**config.mk**
```make
export PLATFORM = ihp-sg13g2
export DESIGN_NAME = syscall_sequencer_flat
export DESIGN_NICKNAME = d
export VERILOG_FILES = /design/src/rtl/syscall_sequencer_pkg.sv /design/src/rtl/syscall_sequencer_if.sv /design/src/rtl/syscall_sequencer_int_to_ascii.sv /design/src/rtl/syscall_sequencer.sv /design/src/flat_wrapper.sv
export SDC_FILE = /design/constraint.sdc
export NUM_CORES = 1
export LEC_CHECK = 0
export ABC_AREA = 1
export BUFFER_PORTS_ARGS = -buffer_cell sg13g2_buf_2
export CORE_MARGIN = 30
export CORE_UTILIZATION = 45
export DETAILED_ROUTE_END_ITERATION = 6
export PLACE_DENSITY_LB_ADDON = 0.25
export SLEW_MARGIN = 20
export SYNTH_ARGS = -nofsm -noshare
export SYNTH_HDL_FRONTEND = slang
export SYNTH_HIERARCHICAL = 1
export SYNTH_SLANG_ARGS = --single-unit
```
**constraint.sdc**
```tcl
create_clock -name clk -period 7.9 [get_ports clk]
set_input_delay 1.58 -clock clk [delete_from_list [all_inputs] [get_ports clk]]
set_output_delay 1.58 -clock clk [all_outputs]
set_load 0.01 [all_outputs]
```
**src/rtl/syscall_sequencer_pkg.sv**
```systemverilog
// Shared types and constants for the syscall sequencer: FSM state encoding,
// MIPS service codes, ASCII bytes used by the print services, and the
// power-of-ten table used by the decimal digit generator.
package syscall_pkg;

  localparam int unsigned XLEN       = 32;
  localparam int unsigned BYTE_W     = 8;
  localparam int unsigned DIGIT_W    = 4;
  localparam int unsigned IDX_W      = 4;
  localparam int unsigned NUM_DIGITS = 10;

  typedef enum logic [3:0] {
    ST_IDLE,
    ST_DRAIN,
    ST_DISPATCH,
    ST_INT_SIGN,
    ST_INT_DIGIT,
    ST_STR_FETCH,
    ST_EMIT,
    ST_DONE,
    ST_HALT
  } state_e;

  localparam logic [XLEN-1:0] SVC_PRINT_INT  = 32'd1;
  localparam logic [XLEN-1:0] SVC_PRINT_STR  = 32'd4;
  localparam logic [XLEN-1:0] SVC_EXIT       = 32'd10;
  localparam logic [XLEN-1:0] SVC_PRINT_CHAR = 32'd11;

  localparam logic [BYTE_W-1:0] ASCII_MINUS = 8'h2D;
  localparam logic [BYTE_W-1:0] ASCII_ZERO  = 8'h30;
  localparam logic [BYTE_W-1:0] ASCII_NL    = 8'h0A;
  localparam logic [BYTE_W-1:0] ASCII_NUL   = 8'h00;

  // Entry i holds 10^i.
  localparam logic [NUM_DIGITS-1:0][XLEN-1:0] POW10 = {
    32'd1000000000, 32'd100000000, 32'd10000000, 32'd1000000, 32'd100000,
    32'd10000,      32'd1000,      32'd100,      32'd10,      32'd1
  };

endpackage

```
**src/rtl/syscall_sequencer_if.sv**
```systemverilog
// Memory read port and console byte port of the syscall sequencer.
//   mem_req/mem_addr -> byte read request, mem_ack/mem_rdata <- response
//   con_valid/con_data -> console byte, con_ready <- console accepts
interface syscall_sequencer_if;
  import syscall_pkg::*;

  logic              mem_req;
  logic [XLEN-1:0]   mem_addr;
  logic              mem_ack;
  logic [BYTE_W-1:0] mem_rdata;
  logic              con_valid;
  logic [BYTE_W-1:0] con_data;
  logic              con_ready;

  modport master (
    output mem_req, mem_addr, con_valid, con_data,
    input  mem_ack, mem_rdata, con_ready
  );

  modport slave (
    input  mem_req, mem_addr, con_valid, con_data,
    output mem_ack, mem_rdata, con_ready
  );

endinterface

```
**src/rtl/syscall_sequencer_int_to_ascii.sv**
```systemverilog
// sys_int_to_ascii: decimal digit generator for an unsigned 32-bit magnitude.
// Repeated subtraction against 10^9..10^0, one subtraction per cycle; a digit
// costs (value + 1) cycles. Leading zeros are skipped, index 0 always emits.
// Ports: clk, rst (sync, active-high), start_i/magnitude_i (load),
//        digit_valid_o/digit_ready_i (handshake), digit_o, last_o.
module sys_int_to_ascii
  import syscall_pkg::*;
(
  input  logic               clk,
  input  logic               rst,
  input  logic               start_i,
  input  logic [XLEN-1:0]    magnitude_i,
  input  logic               digit_ready_i,
  output logic               digit_valid_o,
  output logic [DIGIT_W-1:0] digit_o,
  output logic               last_o
);

  logic               busy_q, busy_d;
  logic               valid_q, valid_d;
  logic               seen_q, seen_d;
  logic               last_q, last_d;
  logic [XLEN-1:0]    rem_q, rem_d;
  logic [IDX_W-1:0]   idx_q, idx_d;
  logic [DIGIT_W-1:0] cnt_q, cnt_d;
  logic [XLEN-1:0]    pow_c;

  assign pow_c = POW10[idx_q];

  // Subtract-or-advance step; a finished digit is held until accepted.
  always_comb begin
    busy_d  = busy_q;
    valid_d = valid_q;
    seen_d  = seen_q;
    last_d  = last_q;
    rem_d   = rem_q;
    idx_d   = idx_q;
    cnt_d   = cnt_q;
    if (start_i) begin
      busy_d  = 1'b1;
      valid_d = 1'b0;
      seen_d  = 1'b0;
      last_d  = 1'b0;
      rem_d   = magnitude_i;
      idx_d   = IDX_W'(NUM_DIGITS - 1);
      cnt_d   = '0;
    end else if (valid_q) begin
      if (digit_ready_i) begin
        valid_d = 1'b0;
        seen_d  = 1'b1;
        cnt_d   = '0;
        if (idx_q == '0) busy_d = 1'b0;
        else             idx_d  = idx_q - IDX_W'(1);
      end
    end else if (busy_q) begin
      if (rem_q >= pow_c) begin
        rem_d = rem_q - pow_c;
        cnt_d = cnt_q + DIGIT_W'(1);
      end else if (cnt_q != '0 || seen_q || idx_q == '0) begin
        valid_d = 1'b1;
        last_d  = (idx_q == '0);
      end else begin
        idx_d = idx_q - IDX_W'(1);
      end
    end
  end

  always_ff @(posedge clk) begin
    if (rst) begin
      busy_q  <= 1'b0;
      valid_q <= 1'b0;
      seen_q  <= 1'b0;
      last_q  <= 1'b0;
      rem_q   <= '0;
      idx_q   <= '0;
      cnt_q   <= '0;
    end else begin
      busy_q  <= busy_d;
      valid_q <= valid_d;
      seen_q  <= seen_d;
      last_q  <= last_d;
      rem_q   <= rem_d;
      idx_q   <= idx_d;
      cnt_q   <= cnt_d;
    end
  end

  assign digit_valid_o = valid_q;
  assign digit_o       = cnt_q;
  assign last_o        = last_q;

endmodule

```
**src/rtl/syscall_sequencer.sv**
```systemverilog
// syscall_sequencer: stalls the pipeline on SYSCALL, waits for older
// instructions to drain, then runs the service selected by $v0 (print int,
// print string, print char, exit) and releases the pipeline when done.
// Ports: clk, rst (sync, active-high), syscall_req_i, pipe_empty_i, v0_i, a0_i,
//        stall_c_o (combinational), syscall_done_o, halt_o, svc_err_o,
//        stat_syscalls_o, stat_chars_o, bus (memory + console, master side).
// Optional: define SYSCALL_STATS_EN to enable the statistics counters;
//           otherwise both stat ports read 0.
module syscall_sequencer
  import syscall_pkg::*;
#(
  parameter int unsigned MAX_STR_LEN = 256
) (
  input  logic            clk,
  input  logic            rst,
  input  logic            syscall_req_i,
  input  logic            pipe_empty_i,
  input  logic [XLEN-1:0] v0_i,
  input  logic [XLEN-1:0] a0_i,
  output logic            stall_c_o,
  output logic            syscall_done_o,
  output logic            halt_o,
  output logic            svc_err_o,
  output logic [XLEN-1:0] stat_syscalls_o,
  output logic [XLEN-1:0] stat_chars_o,
  syscall_sequencer_if.master bus
);

  state_e              state_q, state_d, ret_q, ret_d;
  logic [XLEN-1:0]     v0_q, v0_d, a0_q, a0_d, off_q, off_d;
  logic [XLEN-1:0]     maddr_q, maddr_d;
  logic [BYTE_W-1:0]   cdata_q, cdata_d;
  logic                nl_q, nl_d, done_q, done_d, halt_q, halt_d;
  logic                err_q, err_d, mreq_q, mreq_d, cvalid_q, cvalid_d;

  logic                gen_start;
  logic                dig_ready, dig_valid, dig_last;
  logic [DIGIT_W-1:0]  dig_val;
  logic [XLEN-1:0]     mag_c;

  // Two's-complement magnitude; 0x80000000 maps to 2147483648 unsigned.
  assign mag_c = a0_q[XLEN-1] ? (~a0_q + XLEN'(1)) : a0_q;

  sys_int_to_ascii u_int_to_ascii (
    .clk           (clk),
    .rst           (rst),
    .start_i       (gen_start),
    .magnitude_i   (mag_c),
    .digit_ready_i (dig_ready),
    .digit_valid_o (dig_valid),
    .digit_o       (dig_val),
    .last_o        (dig_last)
  );

  // Next state and next registered outputs.
  always_comb begin
    state_d   = state_q;
    ret_d     = ret_q;
    v0_d      = v0_q;
    a0_d      = a0_q;
    off_d     = off_q;
    nl_d      = nl_q;
    maddr_d   = maddr_q;
    cdata_d   = cdata_q;
    err_d     = 1'b0;
    gen_start = 1'b0;
    dig_ready = 1'b0;
    case (state_q)
      ST_IDLE: if (syscall_req_i) state_d = ST_DRAIN;
      ST_DRAIN: begin
        if (pipe_empty_i) begin
          state_d = ST_DISPATCH;
          v0_d    = v0_i;
          a0_d    = a0_i;
          err_d   = !(v0_i inside {SVC_PRINT_INT, SVC_PRINT_STR, SVC_EXIT, SVC_PRINT_CHAR});
        end
      end
      ST_DISPATCH: begin
        case (v0_q)
          SVC_PRINT_INT: state_d = ST_INT_SIGN;
          SVC_PRINT_STR: begin
            off_d   = '0;
            maddr_d = a0_q;
            state_d = (MAX_STR_LEN == 0) ? ST_DONE : ST_STR_FETCH;
          end
          SVC_EXIT: state_d = ST_HALT;
          SVC_PRINT_CHAR: begin
            cdata_d = a0_q[BYTE_W-1:0];
            ret_d   = ST_DONE;
            state_d = ST_EMIT;
          end
          default: state_d = ST_DONE;
        endcase
      end
      ST_INT_SIGN: begin
        gen_start = 1'b1;
        nl_d      = 1'b0;
        if (a0_q[XLEN-1]) begin
          cdata_d = ASCII_MINUS;
          ret_d   = ST_INT_DIGIT;
          state_d = ST_EMIT;
        end else begin
          state_d = ST_INT_DIGIT;
        end
      end
      ST_INT_DIGIT: begin
        // nl_q marks that the last digit has gone out and only '\n' remains.
        if (nl_q) begin
          nl_d    = 1'b0;
          cdata_d = ASCII_NL;
          ret_d   = ST_DONE;
          state_d = ST_EMIT;
        end else if (dig_valid) begin
          dig_ready = 1'b1;
          nl_d      = dig_last;
          cdata_d   = ASCII_ZERO + BYTE_W'(dig_val);
          ret_d     = ST_INT_DIGIT;
          state_d   = ST_EMIT;
        end
      end
      ST_STR_FETCH: begin
        if (bus.mem_ack) begin
          if (bus.mem_rdata == ASCII_NUL) begin
            state_d = ST_DONE;
          end else begin
            cdata_d = bus.mem_rdata;
            off_d   = off_q + XLEN'(1);
            ret_d   = ST_STR_FETCH;
            state_d = ST_EMIT;
          end
        end
      end
      ST_EMIT: begin
        if (bus.con_ready) begin
          if (ret_q == ST_STR_FETCH && off_q == XLEN'(MAX_STR_LEN)) begin
            state_d = ST_DONE;
          end else begin
            state_d = ret_q;
            maddr_d = a0_q + off_q;
          end
        end
      end
      ST_DONE: state_d = ST_IDLE;
      ST_HALT: state_d = ST_HALT;
      default: state_d = ST_IDLE;
    endcase
  end

  // Handshake/status outputs are registered decodes of the next state.
  assign done_d   = (state_d == ST_DONE);
  assign halt_d   = (state_d == ST_HALT);
  assign mreq_d   = (state_d == ST_STR_FETCH);
  assign cvalid_d = (state_d == ST_EMIT);

  always_ff @(posedge clk) begin
    if (rst) begin
      state_q  <= ST_IDLE;
      ret_q    <= ST_IDLE;
      v0_q     <= '0;
      a0_q     <= '0;
      off_q    <= '0;
      nl_q     <= 1'b0;
      maddr_q  <= '0;
      cdata_q  <= '0;
      done_q   <= 1'b0;
      halt_q   <= 1'b0;
      err_q    <= 1'b0;
      mreq_q   <= 1'b0;
      cvalid_q <= 1'b0;
    end else begin
      state_q  <= state_d;
      ret_q    <= ret_d;
      v0_q     <= v0_d;
      a0_q     <= a0_d;
      off_q    <= off_d;
      nl_q     <= nl_d;
      maddr_q  <= maddr_d;
      cdata_q  <= cdata_d;
      done_q   <= done_d;
      halt_q   <= halt_d;
      err_q    <= err_d;
      mreq_q   <= mreq_d;
      cvalid_q <= cvalid_d;
    end
  end

  // Stall is combinational so the freeze lands in the detection cycle.
  assign stall_c_o = (state_q == ST_IDLE && syscall_req_i) ||
                     (state_q != ST_IDLE && state_q != ST_DONE);

  assign syscall_done_o = done_q;
  assign halt_o         = halt_q;
  assign svc_err_o      = err_q;
  assign bus.mem_req    = mreq_q;
  assign bus.mem_addr   = maddr_q;
  assign bus.con_valid  = cvalid_q;
  assign bus.con_data   = cdata_q;

`ifdef SYSCALL_STATS_EN
  logic [XLEN-1:0] stat_sys_q, stat_chr_q;

  // Free-running counters, wrap at 2^32.
  always_ff @(posedge clk) begin
    if (rst) begin
      stat_sys_q <= '0;
      stat_chr_q <= '0;
    end else begin
      if (state_q == ST_DISPATCH)     stat_sys_q <= stat_sys_q + XLEN'(1);
      if (cvalid_q && bus.con_ready)  stat_chr_q <= stat_chr_q + XLEN'(1);
    end
  end

  assign stat_syscalls_o = stat_sys_q;
  assign stat_chars_o    = stat_chr_q;
`else
  assign stat_syscalls_o = '0;
  assign stat_chars_o    = '0;
`endif

endmodule

```
**src/flat_wrapper.sv**
```systemverilog
// flat-port wrapper written by rule: the top's interface ports become plain ports
module syscall_sequencer_flat import syscall_pkg::*;
#(
  parameter int unsigned MAX_STR_LEN = 256
)
  (clk, rst, syscall_req_i, pipe_empty_i, v0_i, a0_i, stall_c_o, syscall_done_o, halt_o, svc_err_o, stat_syscalls_o, stat_chars_o, bus_mem_req, bus_mem_addr, bus_con_valid, bus_con_data, bus_mem_ack, bus_mem_rdata, bus_con_ready);
  syscall_sequencer_if bus_i ();
  input  logic clk;
  input  logic rst;
  input  logic syscall_req_i;
  input  logic pipe_empty_i;
  input  logic [XLEN-1:0] v0_i;
  input  logic [XLEN-1:0] a0_i;
  output logic stall_c_o;
  output logic syscall_done_o;
  output logic halt_o;
  output logic svc_err_o;
  output logic [XLEN-1:0] stat_syscalls_o;
  output logic [XLEN-1:0] stat_chars_o;
  output wire logic [$bits(bus_i.mem_req)-1:0] bus_mem_req;
  output wire logic [$bits(bus_i.mem_addr)-1:0] bus_mem_addr;
  output wire logic [$bits(bus_i.con_valid)-1:0] bus_con_valid;
  output wire logic [$bits(bus_i.con_data)-1:0] bus_con_data;
  input wire logic [$bits(bus_i.mem_ack)-1:0] bus_mem_ack;
  input wire logic [$bits(bus_i.mem_rdata)-1:0] bus_mem_rdata;
  input wire logic [$bits(bus_i.con_ready)-1:0] bus_con_ready;
  assign bus_mem_req = bus_i.mem_req;
  assign bus_mem_addr = bus_i.mem_addr;
  assign bus_con_valid = bus_i.con_valid;
  assign bus_con_data = bus_i.con_data;
  assign bus_i.mem_ack = bus_mem_ack;
  assign bus_i.mem_rdata = bus_mem_rdata;
  assign bus_i.con_ready = bus_con_ready;
  syscall_sequencer #(.MAX_STR_LEN(MAX_STR_LEN)) u_core (.clk(clk), .rst(rst), .syscall_req_i(syscall_req_i), .pipe_empty_i(pipe_empty_i), .v0_i(v0_i), .a0_i(a0_i), .stall_c_o(stall_c_o), .syscall_done_o(syscall_done_o), .halt_o(halt_o), .svc_err_o(svc_err_o), .stat_syscalls_o(stat_syscalls_o), .stat_chars_o(stat_chars_o), .bus(bus_i));
endmodule
```
==> Implementation_results.wiki, run 1 <==
{| class="wikitable"
! Metric !! Value
|-
| Library cell occupying the most area in the post-synthesis netlist || sg13g2_dfrbpq_1
|-
| Leading cell types by total area after synthesis || sg13g2_dfrbpq_1, sg13g2_a21oi_1, sg13g2_nand2_1, sg13g2_o21ai_1, sg13g2_inv_1
|-
| Startpoint of the most critical register-to-register path || u_core/u_int_to_ascii/idx_q[0]
|-
| Post-CTS Setup Repair Bufs || 0
|-
| Clk slew on worst S/H paths || around 0.030 ns
|-
| Reg2Reg Setup Slack || just over 4 ns
|-
| Iteration count of the initial detailed-routing pass || 5
|-
| Layout Area Growth over Synthesis || 17.0%
|-
| Vias || 12,200
|-
| Count of placed standard cells including taps || 2,145
|-
| Count of inserted antenna diode cells || 0
|-
| Critical Path Sink Type || register
|-
| Slew at the pin with the worst max-slew slack || approximately 0.38 ns
|-
| Cell type of the slowest stage on the worst timing path || sg13g2_a21oi_1
|-
| TritonCTS clock tree || done
|-
| Width of the die || 287 um
|-
| Fraction of layout cells with a size suffix above 1 || 11.6%
|-
| Number of hold-repair buffers added at the cts stage || 0
|-
| Period minus WS final || 4.33 ns
|-
| Number of global-route vias before repair || about 12,000
|-
| Kind of start point of the critical path || input pin
|-
| Worst reg2reg endpoint || u_core/u_int_to_ascii/rem_q[11]
|-
| Total number of yosys warnings || 5
|-
| Vertical die dimension || 287 um
|-
| Wl on Metal2 || 27,100 um
|-
| Routed len/inst || 24.2 um
|-
| Starting density of the core || 45.9%
|-
| Most used standard cells in the synthesized netlist || sg13g2_nand2_1, sg13g2_a21oi_1, sg13g2_inv_1, sg13g2_dfrbpq_1, sg13g2_o21ai_1
|-
| Total length of routed Metal4 wires || 1650 um
|-
| Initial antenna violation count || 0
|-
| Core outline area || 50,500 um2
|-
| Io pins || 188
|-
| Distinct cell type count of the synthesized netlist || 39
|-
| Post_cts resized || 0
|-
| Post-route standard cell area excluding fillers || around 27,000 um2
|-
| Hold path startpoint || u_core/v0_q[10]
|-
| Number of buffers added by the clock tree synthesis step || 49
|-
| Via density || 5.58
|-
| Count of input and output buffers || ~120
|-
| Setup violation total in the final timing report || 0
|-
| Violation count after the first detailed-routing iteration || 541
|-
| Final hold viol count || 0
|-
| Endpoint required time on the critical path || around 8.2 ns
|-
| Total GRT Usage || 8.32%
|-
| Register bit total from synthesis || 192
|-
| Max incr delay on CP || 0.18 ns
|-
| Logic depth of the worst register-to-register path || 38
|-
| Fmax || 231 MHz
|-
| Die Outline Area || 82,300 um2
|-
| Arrival time at the worst endpoint || 4.58 ns
|-
| Instance count of the mapped netlist || ~1,800
|-
| Clock insertion delay at the later pin of the skew report || 0.37 ns
|-
| Metal3 layer wire length in the routed design || ~24,000 um
|-
| Largest fanout on the critical path || 4
|-
| Post-DP Area || 25,600 um2
|-
| Worst vdd ir || around 2.2 mV
|-
| Leakage power summed over all cells || 1580 nW
|-
| Root cell of the clock tree || sg13g2_buf_8
|-
| Sequential share of the synthesized area || 40.6%
|-
| Total count of max-transition violations in the final report || 0
|-
| Number of max-fanout violations in the final report || 1
|-
| Syn Area/Cell || 12.8 um2
|-
| Total grt overflow || 0
|-
| Residual DRC count || 0
|-
| Worst setup endpoint || u_core/off_q[31]
|-
| Cell Area, Synth || 23,200 um2
|-
| Violated checks || fanout limit
|-
| Final worst path period share || between 50% and 60%
|-
| NumNets Final || 2,274
|-
| Wire length of the first global-routing pass || 80,000 um
|-
| Proportion of netlist area held by the largest area contributor || 40.6%
|-
| Outcome || complete, but fails checks
|-
| Type of the tightest min-delay check || reg -> reg
|-
| Post-DP HPWL || approximately 44,000 um
|-
| Placer's final routability congestion estimate || 0.541
|-
| Final TNS setup || 0 ns
|-
| Total of max-cap violations || 0
|-
| Number of rows in the core area || 59
|-
| Maximum clock path buffer count || 3
|-
| Worst setup path startpoint || bus_mem_rdata[2]
|-
| Number of clock sinks seen by CTS || 192
|-
| Pin count of the biggest net entering global routing || 17
|-
| Setup repair after global routing missed its margin || false
|-
| Number of tap instances || 0
|-
| Final Non-Filler Cells || 2,194
|-
| Depth of the CTS H-tree || 5
|-
| Critical path type || in -> reg
|-
| Layout Skew || 0.00991 ns
|-
| Routed Wire Length || between 50,000 and 60,000 um
|-
| Most frequently used flop master after synthesis || sg13g2_dfrbpq_1
|-
| Slew margin rel. || 84.8%
|-
| Most frequently used cell type in the post-synthesis netlist || sg13g2_nand2_1
|-
| Pwr Density || 114 nW/um2
|-
| Residual antenna-violating net count after detailed routing || 0
|-
| Crit path top cell by count || sg13g2_nand2_2
|}
## worst max-delay path, delay by kind of cell
kind,cells,cell delay (ns)
AND/OR/NAND/NOR,31,2.41
AO/OA/AOI/OAI,4,0.49
buffers and inverters,2,0.10
## metal layers
layer / track usage, % / part of all wire, %
Metal5: 0 / 0.041
Metal4: 0.00523 / 3.1
Metal2: 19.8 / 51
Metal3: 14.0 / 46
## how the worst min path moves through the flow
stage	end	slack, ns	cells after the start
3_5_place_dp	u_core/v0_q[10]	0.28	2
6_report	u_core/v0_q[10]	0.29	2
4_1_cts	u_core/v0_q[10]	0.29	2
2_1_floorplan	u_core/v0_q[11]	0.27	2
5_1_grt	u_core/v0_q[11]	0.30	2
3_3_place_gp	u_core/v0_q[10]	0.28	2
## where the power goes
part	total (mW)	internal, mW	switching (mW)
clock network	0.913	0.601	0.311
logic	0.700	0.254	0.446
registers	1.48	1.44	0.0425
## final cells by class
cell class	count	area, um2
clock buffers	49	1500
fillers	2974	23400
inverters	239	1340
multi-input cells	1247	11200
flip-flops and latches	192	9410
tie cells	256	1860
repair buffers	211	1750
## state kept, by name, indices dropped and copies added (netlist names)
signal	flops
u_core/bus.con_data	8
u_core/u_int_to_ascii/idx_q	4
u_core/state_q	4
u_core/u_int_to_ascii/digit_o	4
u_core/u_int_to_ascii/last_o	1
u_core/u_int_to_ascii/digit_valid_o	1
u_core/svc_err_o	1
u_core/u_int_to_ascii/rem_q	32
u_core/off_q	32
u_core/v0_q	32
u_core/bus.mem_addr	32
u_core/bus.mem_req	1
u_core/u_int_to_ascii/seen_q	1
u_core/syscall_done_o	1
u_core/nl_q	1
u_core/u_int_to_ascii/busy_q	1
u_core/bus.con_valid	1
u_core/a0_q	32
u_core/ret_q	3
## logic make-up (layout without fill, tap and decap cells)
family / Yosys count / in the layout / synth area share, %
other: 3 / 256 / 0.0939
DFF: 192 / 192 / 40.6
AOI/OAI and AO/OA: 451 / 451 / 18.0
xor gates and xnor gates: 61 / 61 / 3.82
buffers and inverters: 374 / 499 / 10.8
and+or+nand+nor: 735 / 735 / 26.7
## layout by cell type, fill, tap and decap left out, types with 6 or more instances in the layout
cell type	instances
sg13g2_nor3_1	48
sg13g2_nor4_1	18
sg13g2_nand2b_1	27
sg13g2_nor2_2	21
sg13g2_inv_2	6
sg13g2_tielo	64
sg13g2_nand3_1	68
sg13g2_nand2_2	38
sg13g2_buf_16	16
sg13g2_inv_1	230
sg13g2_nor2_1	151
sg13g2_buf_1	88
sg13g2_nor2b_1	41
sg13g2_xnor2_1	51
sg13g2_and2_1	7
sg13g2_dfrbpq_1	192
sg13g2_nor3_2	6
sg13g2_nand4_1	18
sg13g2_a21o_1	6
sg13g2_o21ai_1	176
sg13g2_nand3b_1	7
sg13g2_a22oi_1	19
sg13g2_tiehi	192
sg13g2_buf_8	33
sg13g2_xor2_1	10
sg13g2_buf_2	123
sg13g2_a21oi_1	244
sg13g2_nand2_1	273
## per-stage QoR
stage	power, mW	hold WS (ns)	setup slack, ns	utilization (%)
after floorplan	2.01	0.266	3.75	-
after global placement	2.16	0.280	3.35	50.7
after detailed placement	2.18	0.280	3.24	50.7
after CTS	3.09	0.289	3.60	53.7
after global routing	3.23	0.301	3.32	53.7
final	3.09	0.288	3.57	53.7
No activity file was read; power rests on OpenSTA's default activity.
==> run 2, diff against run 1 <==
- clock period: 7.9 -> 4.07 ns (I/O delays scaled with it)
==> run 2 against run 1 <==
The run still ends with fanout limit unresolved. Setup slack got worse by 3.1 ns. Count of clock-buffer cells in the layout is the same. First-iteration DRC count increased by 17%. Clock power up 94%. Critical path depth increased by 2. Via count up 0.16%. Core utilization increased by 0.11 points. Worst hold slack improved by 0.0018 ns. Die area did not move. Largest power group unchanged. Routed wire length up 1.1%.
==> Implementation_results.wiki, run 2 (synthesis gave the netlist of run 1 again) <==
{| class="wikitable"
! Metric !! Value
|-
| Register Area || 9410 um2 (unchanged)
|-
| Maximum clock path buffer count || 3 (unchanged)
|-
| Number of buffers added by the clock tree synthesis step || 49 (unchanged)
|-
| Final worst path period share || approximately nine tenths
|-
| Count of inserted antenna diode cells || 0 (unchanged)
|-
| Worst setup path startpoint || u_core/v0_q[16]
|-
| Commonest non-fill, non-tap cell in the layout || sg13g2_nand2_1
|-
| Number of rows in the core area || 59 (unchanged)
|-
| Number of max-fanout violations in the final report || 1 (unchanged)
|-
| Multi-input logic area || 11,200 um2 (unchanged)
|-
| Total of max-cap violations || 0 (unchanged)
|-
| Wire length of the first global-routing pass || 80,500 um (+0.63%)
|-
| NumNets Final || 2,282 (+0.35%)
|-
| Root cell of the clock tree || sg13g2_buf_8
|-
| Filler cell count || 2,968 (-0.20%)
|-
| Leakage power summed over all cells || 1580 nW (-0.32%)
|-
| Largest fanout on the critical path || 3 (-1)
|-
| Commonest cells after routing, fill and taps aside || sg13g2_nand2_1, sg13g2_a21oi_1, sg13g2_inv_1
|-
| Hold path startpoint || u_core/v0_q[11]
|-
| Number of tap instances || 0 (unchanged)
|-
| Vias || 12,300 (+0.16%)
|-
| Core outline area || 50,500 um2 (unchanged)
|-
| Clk slew on worst S/H paths || 0.03 ns (about the same)
|-
| Violated checks || fanout limit
|-
| Smallest setup slack after layout || 0.457 ns (-3.11 ns)
|-
| Post-DP HPWL || 44,700 um (+0.98%)
|-
| Clock insertion delay at the later pin of the skew report || 0.38 ns (about the same)
|-
| Period minus WS final || 3.61 ns
|-
| Max incr delay on CP || 0.28 ns (+0.10 ns)
|-
| Type of the tightest min-delay check || reg -> reg
|-
| Fmax || around 280 MHz
|-
| Vertical die dimension || 287 um (unchanged)
|-
| Number of clock sinks seen by CTS || 192 (unchanged)
|-
| Layout Skew || 0.0180 ns (+0.00812 ns)
|-
| Slew margin rel. || 87.2% (+2.4 points)
|-
| Initial antenna violation count || 0 (unchanged)
|-
| Slew at the pin with the worst max-slew slack || 0.320 ns (-0.0614 ns)
|-
| Worst setup slack before clock tree synthesis || 0.176 ns (-3.07 ns)
|-
| Worst vdd ir || 5.63 mV (+160%)
|-
| Total GRT Usage || 8.42% (+0.092 points)
|-
| TritonCTS clock tree || done
|-
| Setup violation total in the final timing report || 0 (unchanged)
|-
| Startpoint of the most critical register-to-register path || u_core/v0_q[16]
|-
| Cell type of the slowest stage on the worst timing path || sg13g2_or4_1
|-
| Crit path top cell by count || sg13g2_nand2_2
|-
| Arrival time at the worst endpoint || 3.86 ns (-0.72 ns)
|-
| Residual antenna-violating net count after detailed routing || 0 (unchanged)
|-
| Total grt overflow || 0 (unchanged)
|-
| Count of input and output buffers || 123 (unchanged)
|-
| Kind of start point of the critical path || register
|-
| Fraction of layout cells with a size suffix above 1 || 11.5% (-0.042 points)
|-
| Residual DRC count || 0 (unchanged)
|-
| Critical path type || reg -> reg
|-
| Endpoint required time on the critical path || 4.32 ns (-3.83 ns)
|-
| Number of global-route vias before repair || 12,100 (-0.45%)
|-
| Placer's final routability congestion estimate || 0.541 (-0.13%)
|-
| Io pins || 188 (unchanged)
|-
| Outcome || complete, but fails checks
|-
| Width of the die || 287 um (unchanged)
|-
| Pin count of the biggest net entering global routing || 17 (unchanged)
|-
| Critical Path Sink Type || register
|-
| Final hold viol count || 0 (unchanged)
|-
| Violation count after the first detailed-routing iteration || 635 (+17%)
|-
| Routed Wire Length || 53,700 um (+1.1%)
|-
| Design Power || 6.01 mW (+94%)
|-
| Routed len/inst || 24.4 um (+0.78%)
|-
| Total count of max-transition violations in the final report || 0 (unchanged)
|-
| Depth of the CTS H-tree || 5 (unchanged)
|-
| Pwr Density || 221 nW/um2 (+94%)
|-
| Iteration count of the initial detailed-routing pass || 5 (unchanged)
|-
| Layout Area Growth over Synthesis || 17.2%
|-
| Via density || 5.57 (-0.20%)
|-
| Die Outline Area || 82,300 um2 (unchanged)
|-
| Starting density of the core || 45.9% (unchanged)
|-
| Number of hold-repair buffers added at the cts stage || 0 (unchanged)
|}
## run 2: power breakdown
part / total, mW / internal (mW) / switching (mW)
clock network: 1.77 / 1.17 / 0.602
registers: 2.87 / 2.79 / 0.0831
logic: 1.37 / 0.496 / 0.870
total: 6.01 / 4.45 / 1.55
## run 2: layer usage
| layer | wire length [um] | track usage (%) |
|---|---|---|
| Metal5 | 0 | 0 |
| Metal4 | 1820 | 0.120 |
| Metal3 | 24500 | 14.0 |
| Metal2 | 27400 | 20.1 |
## run 2: timing repair
action | CTS | global route
setup buffers | 0 | 6
gates resized for setup | 0 | 0
endpoints found under the setup margin | 0 | 1
## run 2: worst paths after layout
path | endpoint | slack (ns) | depth (start not counted)
worst max register to register | u_core/off_q[31] | 0.46 | 39
worst max-delay path | u_core/off_q[31] | 0.46 | 39
worst min-delay path | u_core/v0_q[11] | 0.29 | 2
worst min register to register | u_core/v0_q[11] | 0.29 | 2
## run 2: per-stage QoR
| step | util (%) | cells | TNS (ns) | area [um2] | hold slack [ns] |
|---|---|---|---|---|---|
| 2_1_floorplan | - | 2069 | 0 | 25000 | 0.266 |
| 3_3_place_gp | 50.7 | 2147 | 0 | 25600 | 0.280 |
| 3_5_place_dp | 50.7 | 2147 | 0 | 25600 | 0.284 |
| 4_1_cts | 53.7 | 2196 | 0 | 27100 | 0.293 |
| 5_1_grt | 53.8 | 2202 | -0.0181 | 27200 | 0.305 |
| 6_report | 53.8 | 2202 | 0 | 27200 | 0.290 |
## run 2: cell type report
| class | instances | share of cell area [%] |
|---|---|---|
| tie | 256 | 6.84 |
| inverter | 239 | 4.94 |
| multi-input combinational | 1247 | 41.4 |
| sequential | 192 | 34.6 |
| timing repair buffer | 219 | 6.67 |
| clock buffer | 49 | 5.54 |
## run 2: worst max-delay path: cells and delay by family, from the launching register on
kind,cells,cell delay (ns)
simple gates,35,3.09
compound gates,2,0.16
flops,1,0.17
buf+inv,2,0.09
==> run 3, diff against run 2 <==
- clock period: 4.07 -> 4.65 ns (I/O delays scaled with it)
==> run 3 against run 2 <==
The flow still finishes with violations (fanout limit). Clock power down 12%. Clock skew down 0.0094 ns. Register-to-register slack improved by 0.48 ns. Sequential power fell by 13%. Worst hold slack gained 0.0011 ns. Die area unchanged. Non-clock buffer count fell by 6. Fmax decreased by 2.8%. Total power is 12% lower. Combinational power shrank 13%. Global-route usage decreased by 0.10 points. Critical path type unchanged. Largest cell class unchanged. Largest power group unchanged. Highest routed layer is now Metal5.
==> Implementation_results.wiki, run 3 (synthesis gave the netlist of run 1 again) <==
{| class="wikitable"
! Metric !! Value
|-
| Total count of max-transition violations in the final report || 0 (unchanged)
|-
| Maximum clock path buffer count || 3 (unchanged)
|-
| Kind of start point of the critical path || register
|-
| Root cell of the clock tree || sg13g2_buf_8
|-
| Starting density of the core || 45.9% (unchanged)
|-
| Number of rows in the core area || 59 (unchanged)
|-
| Pwr Density || 194 nW/um2 (-12%)
|-
| Wl on Metal2 || 27,100 um (-1.2%)
|-
| Residual DRC count || 0 (unchanged)
|-
| Cell family contributing the most delay on the critical path || simple AND/OR/NAND/NOR gates
|-
| Routed Wire Length || 53,000 um (-1.2%)
|-
| Commonest non-fill, non-tap cell in the layout || sg13g2_nand2_1
|-
| Final hold viol count || 0 (unchanged)
|-
| Slew margin rel. || 86.6% (-0.63 points)
|-
| Period minus WS final || 3.72 ns (+0.103 ns)
|-
| Final TNS setup || 0 ns (unchanged)
|-
| Post-CTS Setup Repair Bufs || 0 (unchanged)
|-
| NumNets Final || 2,276 (-0.26%)
|-
| Setup repair after global routing missed its margin || false
|-
| Filler cell count || 3,000 (+1.1%)
|-
| Number of hold-repair buffers added at the cts stage || 0 (unchanged)
|-
| Width of the die || 287 um (unchanged)
|-
| Number of clock sinks seen by CTS || 192 (unchanged)
|-
| Fmax || 269 MHz (-2.8%)
|-
| Smallest setup slack after layout || 0.934 ns (+0.477 ns)
|-
| Post_cts resized || 0 (unchanged)
|-
| Total of max-cap violations || 0 (unchanged)
|-
| Count of input and output buffers || 123 (unchanged)
|-
| Sum of buffers and inverters on the critical path || 1 (-1)
|-
| Violated checks || fanout limit
|-
| Leakage power summed over all cells || 1570 nW (-0.14%)
|-
| Number of tap instances || 0 (unchanged)
|-
| Wire length of the first global-routing pass || 79,600 um (-1.2%)
|-
| Worst setup slack before clock tree synthesis || 0.634 ns (+0.458 ns)
|-
| Design Power || 5.26 mW (-12%)
|-
| Fraction of layout cells with a size suffix above 1 || 11.6% (+0.032 points)
|-
| Vertical die dimension || 287 um (unchanged)
|-
| Number of buffers added by the clock tree synthesis step || 49 (unchanged)
|-
| Critical Path Sink Type || register
|-
| Iteration count of the initial detailed-routing pass || 4 (-1)
|-
| Total grt overflow || 0 (unchanged)
|-
| Final core area utilization || 53.7% (-0.086 points)
|-
| Via density || 5.55 (-0.31%)
|-
| Placer's final routability congestion estimate || 0.540 (about the same)
|-
| Crit path top cell by count || sg13g2_nand2_1
|-
| Worst vdd ir || 5.90 mV (+4.8%)
|-
| Setup violation total in the final timing report || 0 (unchanged)
|-
| Endpoint required time on the critical path || 4.91 ns (+0.59 ns)
|-
| Vias || 12,200 (-0.58%)
|-
| Number of max-fanout violations in the final report || 1 (unchanged)
|-
| Clk slew on worst S/H paths || 0.03 ns (about the same)
|-
| Count of inserted antenna diode cells || 0 (unchanged)
|-
| Clock insertion delay at the later pin of the skew report || 0.38 ns (about the same)
|-
| Largest fanout on the critical path || 7 (+4)
|-
| Cell type of the slowest stage on the worst timing path || sg13g2_dfrbpq_1
|-
| Type of the tightest min-delay check || reg -> reg
|-
| Commonest cells after routing, fill and taps aside || sg13g2_nand2_1, sg13g2_a21oi_1, sg13g2_inv_1
|-
| Max incr delay on CP || 0.23 ns (-0.05 ns)
|-
| Critical path type || reg -> reg
|-
| Core outline area || 50,500 um2 (unchanged)
|-
| Die Outline Area || 82,300 um2 (unchanged)
|-
| Outcome || complete, but fails checks
|-
| Violation count after the first detailed-routing iteration || 643 (+1.3%)
|-
| Slew at the pin with the worst max-slew slack || 0.336 ns (+0.0158 ns)
|-
| Layout Skew || 0.00864 ns (-0.00939 ns)
|-
| Total length of routed Metal4 wires || 1760 um (-3.4%)
|-
| Total GRT Usage || 8.32% (-0.10 points)
|-
| Final worst path period share || 79.9% (-8.8 points)
|-
| Layout Area Growth over Synthesis || 17.1%
|-
| Pin count of the biggest net entering global routing || 17 (unchanged)
|-
| TritonCTS clock tree || done
|-
| Io pins || 188 (unchanged)
|-
| Post-DP HPWL || 44,400 um (-0.75%)
|-
| Initial antenna violation count || 0 (unchanged)
|-
| Depth of the CTS H-tree || 5 (unchanged)
|-
| Number of global-route vias before repair || 12,000 (-0.66%)
|-
| Routed len/inst || 24.2 um (-0.96%)
|-
| Residual antenna-violating net count after detailed routing || 0 (unchanged)
|-
| Metal3 layer wire length in the routed design || 24,200 um (-1.2%)
|-
| Arrival time at the worst endpoint || 3.97 ns (+0.11 ns)
|-
| Hold slack || 0.291 ns (+0.00114 ns)
|}
[run 3: changes by cell type in the layout (fill, tap and decap cells not counted), sizes merged]
cell / delta
buf: -6
[run 3: area by class of cell]
| class | instances | area [um2] | share of cell area (%) |
|---|---|---|---|
| timing repair buffer | 213 | 1770 | 6.52 |
| clock buffer | 49 | 1500 | 5.54 |
| sequential | 192 | 9410 | 34.7 |
| inverter | 239 | 1340 | 4.95 |
| multi-input combinational | 1247 | 11200 | 41.5 |
| tie | 256 | 1860 | 6.85 |
[run 3: power breakdown]
part	internal, mW	switching (mW)	total [mW]
clock	1.02	0.530	1.55
combinational	0.432	0.760	1.19
sequential	2.44	0.0730	2.51
[run 3: worst reg2reg max path: cells and delay by family (launching register included)]
kind,cells,stage delay [ns]
buffers and inverters,1,0.15
AND/OR/NAND/NOR,37,3.06
AO/OA/AOI/OAI,1,0.18
flip-flops,1,0.23
[run 3: layer usage]
metal | vias up | part of all wire, % | global-route usage, %
Metal2 | 5383 | 51 | 19.9
Metal3 | 303 | 46 | 13.9
Metal1 | 6506 | - | -
Metal4 | 2 | 3.3 | 0.0732
Metal5 | - | 0.0019 | 0
[run 3: path summary, 6_finish.rpt]
kind | start | to | slack, ns | cells after the start
max | u_core/a0_q[1] | u_core/bus.mem_addr[31] | 0.93 | 39
min | u_core/v0_q[29] | u_core/v0_q[29] | 0.29 | 2
max reg2reg | u_core/a0_q[1] | u_core/bus.mem_addr[31] | 0.93 | 39
min reg2reg | u_core/v0_q[29] | u_core/v0_q[29] | 0.29 | 2
[run 3: through the flow]
step / instances / instance area [um2]
after global routing: 2196 / 27100
after detailed placement: 2147 / 25600
after floorplan: 2069 / 25000
final: 2196 / 27100
after CTS: 2196 / 27100
after global placement: 2147 / 25600
